--- src/rtl/frame_write_pkg.sv ---
// Shared types and gear decode for the downlink frame-write controller.
package frame_write_pkg;

  localparam int PKG_CNT_W = 16;

  // High-speed gears: frames are additionally split into fixed-size segments.
  localparam logic [31:0] GEAR_HS0 = 32'h42;
  localparam logic [31:0] GEAR_HS1 = 32'h43;

  typedef enum logic [2:0] {
    ST_IDLE,
    ST_SYNC,
    ST_COUNT,
    ST_END_WAIT,
    ST_END_HOLD
  } state_t;

  // Bytes per frame for each gear code; zero marks a gear that never frames.
  function automatic logic [PKG_CNT_W-1:0] gear_frame_len(input logic [31:0] gear);
    logic [PKG_CNT_W-1:0] len;
    case (gear)
      32'h52:                                 len = 16'd48;
      32'h51:                                 len = 16'd20;
      32'h4F, 32'h4E:                         len = 16'd40;
      32'h4D, 32'h4C:                         len = 16'd80;
      32'h4B, 32'h4A:                         len = 16'd160;
      32'h49:                                 len = 16'd320;
      32'h48, 32'h47, 32'h46, 32'h45, 32'h44: len = 16'd160;
      32'h43:                                 len = 16'd320;
      32'h42, 32'h41:                         len = 16'd480;
      default:                                len = '0;
    endcase
    return len;
  endfunction

  function automatic logic gear_is_hs(input logic [31:0] gear);
    return (gear == GEAR_HS0) || (gear == GEAR_HS1);
  endfunction

endpackage

--- src/rtl/frame_write_ctrl_gear_sync.sv ---
// Two-flop gear sampler with change detect and a one-cycle FIFO reset
// issued in the cycle after a change is seen.
module gear_sync
  import frame_write_pkg::*;
#(
  parameter int GEAR_W = 8
) (
  input  logic              clk163m84,
  input  logic              rst_n,
  input  logic [GEAR_W-1:0] gear_i,
  output logic [GEAR_W-1:0] gear_q2,
  output logic              gear_chg,
  output logic              fifo_rst
);

  logic [GEAR_W-1:0] gear_q1;

  // A change is visible for exactly one cycle, while q1 has moved and q2 has not.
  assign gear_chg = (gear_q1 != gear_q2);

  // Sample the quasi-static gear and register the FIFO reset pulse.
  always_ff @(posedge clk163m84 or negedge rst_n) begin
    if (!rst_n) begin
      gear_q1  <= '0;
      gear_q2  <= '0;
      fifo_rst <= 1'b0;
    end else begin
      gear_q1  <= gear_i;
      gear_q2  <= gear_q1;
      fifo_rst <= gear_chg;
    end
  end

endmodule

--- src/rtl/frame_write_ctrl.sv ---
// Frame-write controller: gates source bytes into the downlink FIFO, counts
// them against the per-gear frame length and emits frame/segment pulses.
//
// state       | meaning
// ------------+-----------------------------------------------------------
// ST_IDLE     | counters cleared, wait for a framed gear after FIFO reset
// ST_SYNC     | one settling cycle before accepting bytes
// ST_COUNT    | bytes accepted into the FIFO and counted
// ST_END_WAIT | delay from last byte to the frame_end pulse
// ST_END_HOLD | guard time after frame_end before the next frame
module frame_write_ctrl
  import frame_write_pkg::*;
#(
  parameter int GEAR_W   = 8,
  parameter int CNT_W    = 16,
  parameter int SEG_LEN  = 160,
  parameter int END_DLY  = 7,
  parameter int HOLD_DLY = 7,
  parameter int DROP_W   = 8
) (
  input  logic              clk163m84,
  input  logic              rst_n,
  input  logic [GEAR_W-1:0] gear_i,
  input  logic              data_valid,
  input  logic              fifo_full,
  output logic              wr_en,
  output logic              frame_end,
  output logic              seg_end,
  output logic              fifo_rst,
  output logic              hs_mode,
  output logic [DROP_W-1:0] drop_cnt,
  output logic              busy
);

  localparam logic [CNT_W-1:0]  CNT_ONE  = CNT_W'(1);
  localparam logic [CNT_W-1:0]  SEG_LAST = CNT_W'(SEG_LEN);
  localparam logic [DROP_W-1:0] DROP_ONE = DROP_W'(1);
  localparam logic [3:0]        END_LAST  = 4'(END_DLY);
  localparam logic [3:0]        HOLD_LAST = 4'(HOLD_DLY);

  state_t            state, state_nxt;
  logic [GEAR_W-1:0] gear_q2;
  logic              gear_chg;
  logic [CNT_W-1:0]  frame_len;
  logic [CNT_W-1:0]  byte_cnt, seg_cnt;
  logic [CNT_W-1:0]  byte_cnt_inc, seg_cnt_inc;
  logic [3:0]        dly;
  logic              last_byte, seg_hit;

  gear_sync #(.GEAR_W(GEAR_W)) u_gear_sync (
    .clk163m84 (clk163m84),
    .rst_n     (rst_n),
    .gear_i    (gear_i),
    .gear_q2   (gear_q2),
    .gear_chg  (gear_chg),
    .fifo_rst  (fifo_rst)
  );

  assign byte_cnt_inc = byte_cnt + CNT_ONE;
  assign seg_cnt_inc  = seg_cnt + CNT_ONE;
  // A gear change overrides any byte accepted in the same cycle.
  assign last_byte    = wr_en && !gear_chg && (byte_cnt_inc == frame_len);
  assign seg_hit      = hs_mode && wr_en && !gear_chg &&
                        ((seg_cnt_inc == SEG_LAST) || (byte_cnt_inc == frame_len));

  // State register.
  always_ff @(posedge clk163m84 or negedge rst_n) begin
    if (!rst_n) state <= ST_IDLE;
    else        state <= state_nxt;
  end

  // Next-state logic; a gear change aborts any frame in progress.
  always_comb begin
    state_nxt = state;
    case (state)
      ST_IDLE: begin
        // Hold off while the gear or frame length is still settling after a change.
        if (gear_q2 != '0 && frame_len != '0 && !fifo_rst && !gear_chg)
          state_nxt = ST_SYNC;
      end
      ST_SYNC: begin
        state_nxt = gear_chg ? ST_IDLE : ST_COUNT;
      end
      ST_COUNT: begin
        if (gear_chg)       state_nxt = ST_IDLE;
        else if (last_byte) state_nxt = ST_END_WAIT;
      end
      ST_END_WAIT: begin
        if (gear_chg)              state_nxt = ST_IDLE;
        else if (dly == END_LAST)  state_nxt = ST_END_HOLD;
      end
      ST_END_HOLD: begin
        if (gear_chg || dly == HOLD_LAST) state_nxt = ST_IDLE;
      end
      default: state_nxt = ST_IDLE;
    endcase
  end

  // Combinational outputs; frame_end is suppressed if a gear change lands on it.
  always_comb begin
    wr_en     = data_valid && (state == ST_COUNT) && !fifo_full;
    frame_end = (state == ST_END_WAIT) && (dly == END_LAST) && !gear_chg;
    busy      = (state != ST_IDLE);
  end

  // Counters, delay timer, gear decode and registered pulses.
  always_ff @(posedge clk163m84 or negedge rst_n) begin
    if (!rst_n) begin
      frame_len <= '0;
      hs_mode   <= 1'b0;
      byte_cnt  <= '0;
      seg_cnt   <= '0;
      dly       <= '0;
      seg_end   <= 1'b0;
      drop_cnt  <= '0;
    end else begin
      frame_len <= CNT_W'(gear_frame_len(32'(gear_q2)));
      hs_mode   <= gear_is_hs(32'(gear_q2));
      seg_end   <= 1'b0;

      if (fifo_rst)
        drop_cnt <= '0;
      else if (state == ST_COUNT && data_valid && fifo_full && drop_cnt != {DROP_W{1'b1}})
        drop_cnt <= drop_cnt + DROP_ONE;

      case (state)
        ST_COUNT: begin
          dly <= '0;
          if (wr_en && !gear_chg) begin
            byte_cnt <= byte_cnt_inc;
            if (hs_mode) seg_cnt <= seg_hit ? '0 : seg_cnt_inc;
            seg_end <= seg_hit;
          end
        end
        ST_END_WAIT: begin
          dly <= (dly == END_LAST) ? 4'd0 : dly + 4'd1;
        end
        ST_END_HOLD: begin
          dly <= dly + 4'd1;
        end
        default: begin
          byte_cnt <= '0;
          seg_cnt  <= '0;
          dly      <= '0;
        end
      endcase
    end
  end

endmodule
--- config.mk ---
export PLATFORM = ihp-sg13g2
export DESIGN_NAME = frame_write_ctrl
export DESIGN_NICKNAME = d
export VERILOG_FILES = /design/src/rtl/frame_write_pkg.sv /design/src/rtl/frame_write_ctrl_gear_sync.sv /design/src/rtl/frame_write_ctrl.sv
export SDC_FILE = /design/constraint.sdc
export NUM_CORES = 1
export LEC_CHECK = 0
export ABC_CLOCK_PERIOD_IN_PS = 2530
export BUFFER_PORTS_ARGS = -buffer_cell sg13g2_buf_1
export CORE_ASPECT_RATIO = 0.8
export CORE_MARGIN = 22
export CORE_UTILIZATION = 40
export DETAILED_ROUTE_END_ITERATION = 10
export GPL_ROUTABILITY_DRIVEN = 1
export SLEW_MARGIN = 20
export SYNTH_ARGS = -nofsm -noshare
export SYNTH_HDL_FRONTEND = slang
export SYNTH_SLANG_ARGS = --single-unit
--- constraint.sdc ---
create_clock -name clk163m84 -period 2.53 [get_ports clk163m84]
set_input_delay 0.253 -clock clk163m84 [delete_from_list [all_inputs] [get_ports clk163m84]]
set_output_delay 0.253 -clock clk163m84 [all_outputs]
set_load 0.05 [all_outputs]
==> results.sh, run 1 <==
export IMPL_maxCapViolCount=0
export IMPL_ant_nets=0
export IMPL_total_leakage_power_nw=584.8
export IMPL_skew_ps=5.150
export IMPL_avgViaCountPerCell=6.593
export IMPL_drv_fanout=1
export IMPL_post_cts_resized=0
export IMPL_final_cell_mix="dfrbpq_1 (73), buf_1 (47), nor2_1 (46), o21ai_1 (46), nand2_1 (36)"
export IMPL_violations="max-fanout violations"
export IMPL_end_kind="flip-flop"
export IMPL_h_tree_depth=4
export IMPL_synthDistinctLibCells=30
export IMPL_drc_errors=0
export IMPL_ys_seq_area_share_pct=52.42
export IMPL_wl_metal4_um=381
export IMPL_ir_worst_vdd_uv=6779
export IMPL_grt_max_degree=17
export IMPL_slew_violations=0
export IMPL_path_clk_slew_ps=30
export IMPL_synth_cells=415
export IMPL_synth_seq_cells=73
export IMPL_rsz0062_at_grt="false"
export IMPL_die_w_um=190.0
export IMPL_dp_hpwl_um=8306
export IMPL_gp_congestion=0.5142
export IMPL_setup_tns_ps=0
export IMPL_routedLengthmetal2_um=5432
export IMPL_grt_pass1_wl_um=18540
export IMPL_synth_area_top_cells="dfrbpq_1 (52%), o21ai_1 (6.1%), nor2_1 (4.9%)"
export IMPL_cts_root_buf="buf_8"
export IMPL_final_common_cell="dfrbpq_1"
export IMPL_cts_path_max_buffers=2
export IMPL_min_path_type="primary input to flip-flop"
export IMPL_first_global_vias=3164
export IMPL_antenna_found_initial=0
export IMPL_dieArea_um2=30560
export IMPL_post_cts_setup_buffers=0
export IMPL_layout_min_cycle_time_ps=2120
export IMPL_final_core_util_pct=47.43
export IMPL_synth_top_area_share_pct=52.42
export IMPL_area_delta_synth_final_pct=15.05
export IMPL_wl_per_cell_um=23.68
export IMPL_critPathMaxFanout=7
export IMPL_overflow=0
export IMPL_grt_usage_pct=5.204
export IMPL_syn_num_nets=427
export IMPL_drt_iter0_markers=195
export IMPL_cp_start_kind="flip-flop"
export IMPL_rows=30
export IMPL_critPathKind="flip-flop to flip-flop"
export IMPL_status="complete, but fails checks"
export IMPL_wl_um=11220
export IMPL_worst_slew_pin_slew_ps=467.1
export IMPL_wl_metal3_um=5399
export IMPL_drive_above_1_share_pct=4.641
export IMPL_syn_area_per_cell_um2=16.44
export IMPL_cts_buffers=17
export IMPL_slew_headroom_pct=81.37
export IMPL_core_area_um2=16550
export IMPL_syn_area_um2=6822
export IMPL_fillCellCount=958
export IMPL_io_pins=26
export IMPL_fin_nets=481
export IMPL_fmax_ghz=0.4717
export IMPL_yosys_warnings=1
export IMPL_start_util_pct=41.23
export IMPL_cp_required_ps=2680
export IMPL_final_setup_viol_count=0
export IMPL_power_density_nw_per_um2=378.0
export IMPL_die_y_um=160.8
export IMPL_drt_pass1_iter_count=4
export IMPL_timing_final_hold_violations=0
export IMPL_vias=3125
export IMPL_cp_arrival_ps=2270
export IMPL_hold_buffers=0
export IMPL_clock_sinks=73
export IMPL_port_buffers=25
export IMPL_antenna_cells=0
export IMPL_synth_area_leader_cell="dfrbpq_1"
export IMPL_clk_latency_ps=290
export IMPL_timing_final_crit_share_pct=83.80
export IMPL_cts_tree="done"
export IMPL_nWellTaps=0
-- synth_stat cells --
cell      count
a221oi_1      1
a21oi_2       1
nand3b_1      5
nor3_1       19
nand4_1      14
mux2_1        3
a21oi_1      18
o21ai_1      46
nand2b_1      8
nand2_2       1
xnor2_1      10
and2_1       10
a22oi_1      13
buf_1        10
and4_1        6
nand2_1      36
nor2_1       46
nor2b_1      15
dfrbpq_1     73
nand3_1      26
nor4_2        2
and3_1        5
xor2_1       16
or4_1         2
a21o_1        1
nor4_1        8
or2_1         2
inv_1        15
buf_4         2
buf_2         1
-- worst paths after layout --
check / cells past startpoint / slack, ps / from / end
min: 1 / 40 / gear_i[2] / u_gear_sync.gear_q1[2]
min in group asynchronous: 1 / 210 / rst_n / seg_cnt[1]
max: 7 / 410 / byte_cnt[4] / seg_cnt[12]
min reg2reg: 0 / 210 / u_gear_sync.gear_q1[3] / u_gear_sync.gear_q2[3]
max reg2reg: 7 / 410 / byte_cnt[4] / seg_cnt[12]
max in group asynchronous: 4 / 1540 / rst_n / drop_cnt[5]
-- per-layer routing --
metal / vias to the layer above / GRT usage [%] / share of wire, %
Metal1: 1639 / - / -
Metal2: 1404 / 12.09 / 48
Metal3: 78 / 8.959 / 48
Metal4: 4 / 0.08827 / 3.4
Metal5: - / 0 / 0.080
-- cells by family (layout without fill, tap and decap cells) --
group           after synthesis  after routing  share of synthesized area [%]
compound gates               80             80                          11.19
xor+xnor                     26             26                          5.532
buf+inv                      28             87                          2.819
flops                        73             73                          52.42
mux                           3              3                         0.7979
simple gates                205            205                          27.24
-- metrics by stage --
stage,power (mW),hold slack (ps),cells,setup WS [ps],cell area (µm²)
after detailed placement,1.633,204.3,450,456.0,7062
after global placement,1.631,203.9,450,568.3,7062
after CTS,2.988,20.56,474,443.3,7849
final,2.967,38.17,474,409.9,7849
after global routing,3.036,5.270,474,212.4,7849
after floorplan,1.605,200.5,415,381.3,6822
-- sequential cells by signal, indices dropped and copies added, names as in the netlist --
register,flops
byte_cnt,16
dly,4
drop_cnt,8
frame_len,7
hs_mode,1
seg_cnt,16
seg_end,1
state,3
u_gear_sync.fifo_rst,1
u_gear_sync.gear_q1,8
u_gear_sync.gear_q2,8
-- worst max-delay path, stage by stage, from the launching register on --
cell and delay [ps]:
dfrbpq_1 240, nand2_1 200, nor4_2 310, nand4_1 170
a221oi_1 350, nand2_2 170, o21ai_1 380, o21ai_1 140
-- layout make-up --
cell class | instances | area (µm²) | share of cell area [%]
Inverter | 15 | 81.65 | 1.040
Clock inverter | 7 | 38.10 | 0.4854
Timing Repair Buffer | 48 | 350.2 | 4.461
Multi-Input combinational cell | 314 | 3054 | 38.90
Sequential cell | 73 | 3576 | 45.56
Clock buffer | 17 | 749.3 | 9.547
-- where the power goes --
group | switching, mW | total (mW) | internal (mW)
Clock | 0.394 | 1.35 | 0.953
Combinational | 0.0308 | 0.0466 | 0.0157
Sequential | 0.00739 | 1.57 | 1.57
Total | 0.432 | 2.97 | 2.53
(Power assumes the default switching activity.)
==> run 2: changes to the inputs <==
ABC_CLOCK_PERIOD_IN_PS = 2100   (was 2530)
clock period = 2.1 ns   (was 2.53 ns; I/O delays follow)
==> run 2 against run 1 <==
Net effect:
- the run still ends with max-fanout violations unresolved
- setup slack got worse by 230 ps
- hold slack improved by 180 ps
- clock power increased by 21%
- clock skew shrank 0.81 ps
- combinational power grew 46%
- wire length up 5.2%
- non-clock buffer count increased by 17
- maximum frequency rose by 11%
- largest cell class unchanged
==> results.sh, run 2 (synthesis gave the netlist of run 1 again) <==
export IMPL_overflow=0
export IMPL_cts_path_max_buffers=2
export IMPL_power_density_nw_per_um2=445.3
export IMPL_total_leakage_power_nw=572.0
export IMPL_slew_headroom_pct=85.16
export IMPL_avgViaCountPerCell=6.415
export IMPL_final_setup_viol_count=0
export IMPL_rows=30
export IMPL_ant_nets=0
export IMPL_cts_tree="done"
export IMPL_violations="max-fanout violations"
export IMPL_drc_errors=0
export IMPL_antenna_cells=0
export IMPL_grt_pass1_wl_um=19350
export IMPL_maxCapViolCount=0
export IMPL_worst_slew_pin_slew_ps=372.0
export IMPL_place_area_um2=7132
export IMPL_wl_um=11810
export IMPL_fmax_ghz=0.5219
export IMPL_final_common_cell="dfrbpq_1"
export IMPL_slew_violations=0
export IMPL_fillCellCount=971
export IMPL_final_core_util_pct=48.76
export IMPL_dp_hpwl_um=8526
export IMPL_path_clk_slew_ps=30
export IMPL_dieArea_um2=30560
export IMPL_critPathMaxFanout=8
export IMPL_grt_max_degree=17
export IMPL_cts_root_buf="buf_8"
export IMPL_die_w_um=190.0
export IMPL_worstHoldStart="u_gear_sync.gear_q1[4]"
export IMPL_drt_iter0_markers=199
export IMPL_timing_final_crit_share_pct=91.24
export IMPL_area_delta_synth_final_pct=18.27
export IMPL_h_tree_depth=4
export IMPL_cts_buffers=17
export IMPL_skew_ps=4.336
export IMPL_status="complete, but fails checks"
export IMPL_pwr_share_seq_pct=52.7
export IMPL_r2r_end="seg_cnt[9]"
export IMPL_io_pins=26
export IMPL_critPathKind="flip-flop to flip-flop"
export IMPL_final_cell_mix="dfrbpq_1 (73), buf_1 (54), o21ai_1 (46), nor2_1 (45), nand2_1 (36)"
export IMPL_rsz0062_at_grt="false"
export IMPL_holdPathEnd="u_gear_sync.gear_q2[4]"
export IMPL_antenna_found_initial=0
export IMPL_min_path_type="flip-flop to flip-flop"
export IMPL_clk_latency_ps=290
export IMPL_start_util_pct=41.23
export IMPL_r2r_cells=9
export IMPL_final_area_um2=8069
export IMPL_die_y_um=160.8
export IMPL_wl_per_cell_um=24.05
export IMPL_fin_nets=498
export IMPL_timing_final_hold_violations=0
export IMPL_holdPathStages=0
export IMPL_p_sw_uw=530.4
export IMPL_p_int_mw=3.062
export IMPL_grt_usage_pct=5.512
export IMPL_ir_worst_vdd_uv=5055
export IMPL_cp_arrival_ps=2090
export IMPL_drv_fanout=1
export IMPL_nWellTaps=0
export IMPL_port_buffers=25
export IMPL_finalNonFillerCells=491
export IMPL_core_area_um2=16550
export IMPL_clock_sinks=73
export IMPL_end_kind="flip-flop"
export IMPL_gp_congestion=0.5168
export IMPL_reg_largest_list="byte_cnt (16), seg_cnt (16)"
export IMPL_setup_tns_ps=0
export IMPL_cp_start_kind="flip-flop"
export IMPL_switching_share_pct=14.76
export IMPL_regToRegSetupSlack_ps=180
export IMPL_first_global_vias=3211
export IMPL_dp_cells=458
export IMPL_drive_above_1_share_pct=5.295
export IMPL_drt_pass1_iter_count=4
export IMPL_vias=3150
export IMPL_power_frac_clock_pct=45.4
export IMPL_layout_min_cycle_time_ps=1916
export IMPL_p_comb_share_pct=1.9
export IMPL_cp_required_ps=2270
export IMPL_reg2reg_from="byte_cnt[3]"
run 2: stage by stage:
stage | hold WS [ps] | setup WS (ps) | total power [mW]
3_5_place_dp | 204.5 | 114.7 | 1.970
4_1_cts | 212.9 | 111.1 | 3.617
3_3_place_gp | 206.1 | 201.2 | 1.967
2_1_floorplan | 200.5 | 400.0 | 1.934
6_report | 214.1 | 183.9 | 3.593
5_1_grt | 214.1 | 18.76 | 3.680
run 2: layer usage:
layer | wire [µm] | part of all wire, % | up-vias | GRT usage (%)
Metal1 | - | - | 1671 | -
Metal4 | 295 | 2.5 | 0 | 0.04414
Metal3 | 5546 | 47 | 58 | 9.197
Metal2 | 5969 | 51 | 1421 | 13.24
Metal5 | 0 | 0 | - | 0
run 2: cell type report:
type                    instances  area (µm²)  area share, %
repair buffers                 65       555.2          6.881
inverters                      15       81.65          1.012
flip-flops and latches         73        3576          44.32
multi-input cells             314        3068          38.03
clock buffers                  17       749.3          9.287
clock inverters                 7       38.10         0.4722
run 2: power groups by stage:
stage	Combinational (mW)	Sequential [mW]	Clock, mW
3_3_place_gp	0.0569	1.91	0
5_1_grt	0.0751	1.90	1.71
2_1_floorplan	0.0252	1.91	0
4_1_cts	0.0680	1.89	1.65
6_report	0.0680	1.89	1.63
3_5_place_dp	0.0589	1.91	0
run 2: worst max-delay path by stage:
stage,slack (ps),cells after the start,start,to
2_1_floorplan,400,8,state[2],seg_cnt[11]
3_3_place_gp,200,8,byte_cnt[3],seg_cnt[2]
3_5_place_dp,110,8,byte_cnt[3],seg_cnt[15]
4_1_cts,110,8,byte_cnt[0],seg_cnt[2]
5_1_grt,20,9,byte_cnt[0],seg_cnt[9]
6_report,180,9,byte_cnt[3],seg_cnt[9]
run 2: repair_timing:
item	4_1_cts	5_1_grt
endpoints found under the setup margin	0	15
hold buffers	8	0
setup buffers	0	1
hold endpoints to repair	8	0
resized for setup	0	1
run 2: critical path, stage by stage, from the launching register on:
cell      delay (ps)
dfrbpq_1         240
nand4_1          220
buf_1            210
nor3_1           130
o21ai_1           80
a221oi_1         340
buf_1            160
nand3_1          180
a22oi_1          150
nand2_1           90
==> run 3: changes to the inputs <==
BUFFER_PORTS_ARGS = -buffer_cell sg13g2_buf_2   (was -buffer_cell sg13g2_buf_1)
CORE_ASPECT_RATIO = 0.6   (was 0.8)
GPL_TIMING_DRIVEN = 0   (was not set)
==> run 3 against run 2 <==
Net effect:
- the flow still finishes with violations (max-fanout violations)
- clock power barely moved
- maximum frequency shrank 2.8%
- critical path depth grew 4
- hold slack worse by 4.2 ps
- non-clock buffer count increased by 18
- flip-flop and latch count stayed put
- clock skew fell by 0.86 ps
- utilization grew 1.3 points
==> results.sh, run 3 (synthesis gave the netlist of run 1 again) <==
export IMPL_critPathMaxStageDelay_ps=170
export IMPL_dp_hpwl_um=9401
export IMPL_vias=3257
export IMPL_wl_um=12600
export IMPL_io_pins=26
export IMPL_timing_final_crit_share_pct=93.85
export IMPL_wl_metal3_um=6209
export IMPL_ant_nets=0
export IMPL_cts_buffers=17
export IMPL_final_area_um2=8294
export IMPL_final_common_cell="dfrbpq_1"
export IMPL_core_area_um2=16560
export IMPL_grt_max_degree=17
export IMPL_drt_pass1_iter_count=5
export IMPL_clock_sinks=73
export IMPL_fin_nets=516
export IMPL_min_path_type="flip-flop to flip-flop"
export IMPL_die_y_um=145.2
export IMPL_routedLengthmetal2_um=6094
export IMPL_holdWs_ps=209.9
export IMPL_cp_common_cell="buf_1"
export IMPL_end_kind="flip-flop"
export IMPL_final_setup_viol_count=0
export IMPL_grt_pass1_wl_um=20200
export IMPL_regToRegSetupSlack_ps=130
export IMPL_clk_latency_ps=290
export IMPL_worst_slew_pin_slew_ps=293.1
export IMPL_drv_fanout=1
export IMPL_fmax_ghz=0.5074
export IMPL_pre_cts_ws_ps=-351.8
export IMPL_reg_largest_list="byte_cnt (16), seg_cnt (16)"
export IMPL_cp_required_ps=2270
export IMPL_cts_path_max_buffers=2
export IMPL_holdPathEnd="u_gear_sync.gear_q2[2]"
export IMPL_r2r_cells=13
export IMPL_reg2reg_from="u_gear_sync.gear_q2[3]"
export IMPL_slowest_stage="dfrbpq_1"
export IMPL_worst_slack_ps=129.2
export IMPL_slew_headroom_pct=88.31
export IMPL_crit_chain="buf_1 -> buf_1 -> xor2_1 -> nor4_2 -> buf_2 -> nand3_1 -> buf_1 -> buf_1 -> and2_1 -> buf_1 -> buf_1 -> o21ai_1 -> o21ai_1"
export IMPL_drive_above_1_share_pct=12.18
export IMPL_start_util_pct=41.20
export IMPL_nWellTaps=0
export IMPL_dieArea_um2=30860
export IMPL_h_tree_depth=4
export IMPL_timing_final_hold_violations=0
export IMPL_holdPathStages=0
export IMPL_cp_arrival_ps=2140
export IMPL_setup_tns_ps=0
export IMPL_drt_iter0_markers=228
export IMPL_r2r_end="byte_cnt[6]"
export IMPL_worstHoldStart="u_gear_sync.gear_q1[2]"
export IMPL_overflow=0
export IMPL_rows=26
export IMPL_skew_ps=3.472
export IMPL_drc_errors=0
export IMPL_avgViaCountPerCell=6.399
export IMPL_grt_usage_pct=5.638
export IMPL_power_density_nw_per_um2=432.0
export IMPL_status="complete, but fails checks"
export IMPL_slew_violations=0
export IMPL_gp_congestion=0.4872
export IMPL_path_clk_slew_ps=30
export IMPL_violations="max-fanout violations"
export IMPL_critPathMaxFanout=8
export IMPL_port_buffers=25
export IMPL_place_area_um2=7234
export IMPL_antenna_cells=0
export IMPL_first_global_vias=3343
export IMPL_cts_root_buf="buf_8"
export IMPL_cp_start_kind="flip-flop"
export IMPL_critPathKind="flip-flop to flip-flop"
export IMPL_maxCapViolCount=0
export IMPL_total_leakage_power_nw=568.5
export IMPL_finalNonFillerCells=509
export IMPL_cts_tree="done"
export IMPL_final_cell_mix="dfrbpq_1 (69), o21ai_1 (46), nor2_1 (45), buf_1 (42), nand2_1 (36)"
export IMPL_die_w_um=212.6
export IMPL_dp_cells=464
export IMPL_ir_worst_vdd_uv=14550
export IMPL_antenna_found_initial=0
export IMPL_layout_min_cycle_time_ps=1971
export IMPL_wl_metal4_um=292
export IMPL_area_delta_synth_final_pct=21.57
export IMPL_wl_per_cell_um=24.75
==> run 3: metal layers <==
layer / up-vias / share of wire, % / global-route usage (%)
Metal1: 1709 / - / -
Metal2: 1480 / 48 / 12.59
Metal3: 68 / 49 / 10.12
Metal4: 0 / 2.3 / 0.08603
Metal5: - / 0 / 0
==> run 3: layout make-up <==
| class | count | area [µm²] |
|---|---|---|
| clock inverters | 7 | 38.10 |
| clock buffers | 17 | 749.3 |
| flip-flops and latches | 73 | 3583 |
| plain buffers | 13 | 110.7 |
| repair buffers | 70 | 640.5 |
| fillers | 929 | 8265 |
| inverters | 15 | 81.65 |
| multi-input cells | 314 | 3090 |
==> run 3: stage by stage <==
stage               total power, mW  util [%]
finish                        3.583     50.09
global route                  3.680     50.09
detailed placement            1.973     43.69
CTS                           3.609     49.64
global placement              1.965     42.64
floorplan                     1.934         -
==> run 3: worst max path at each step <==
stage,start,to,depth (start not counted)
floorplan,state[2],seg_cnt[11],8
global placement,u_gear_sync.gear_q2[2],seg_cnt[11],9
detailed placement,byte_cnt[3],seg_cnt[5],11
CTS,u_gear_sync.gear_q2[2],byte_cnt[6],12
global route,u_gear_sync.gear_q2[3],byte_cnt[6],13
finish,u_gear_sync.gear_q2[3],byte_cnt[6],13
==> run 3: worst max-delay path, delay by kind of cell, from the launching register on <==
family                    cells  cell delay [ps]
DFF                           1              170
and+or+nand+nor               3              390
buffers and inverters         7              950
AOI/OAI and AO/OA             2              210
xor gates and xnor gates      1              130
==> run 3: timing repair <==
item / 4_1_cts / 5_1_grt
cloned: 0 / 0
hold endpoints to repair: 8 / 0
resized for setup: 2 / 7
setup buffers: 6 / 7
hold buffers: 8 / 0
setup endpoints to repair: 30 / 24
pin swaps: 4 / 7
==> run 3: power breakdown <==
group          switching, mW  total [mW]  internal [mW]
sequential           0.00793        1.89           1.89
combinational         0.0454      0.0776         0.0321
clock                  0.463        1.61           1.15
total                  0.516        3.58           3.07
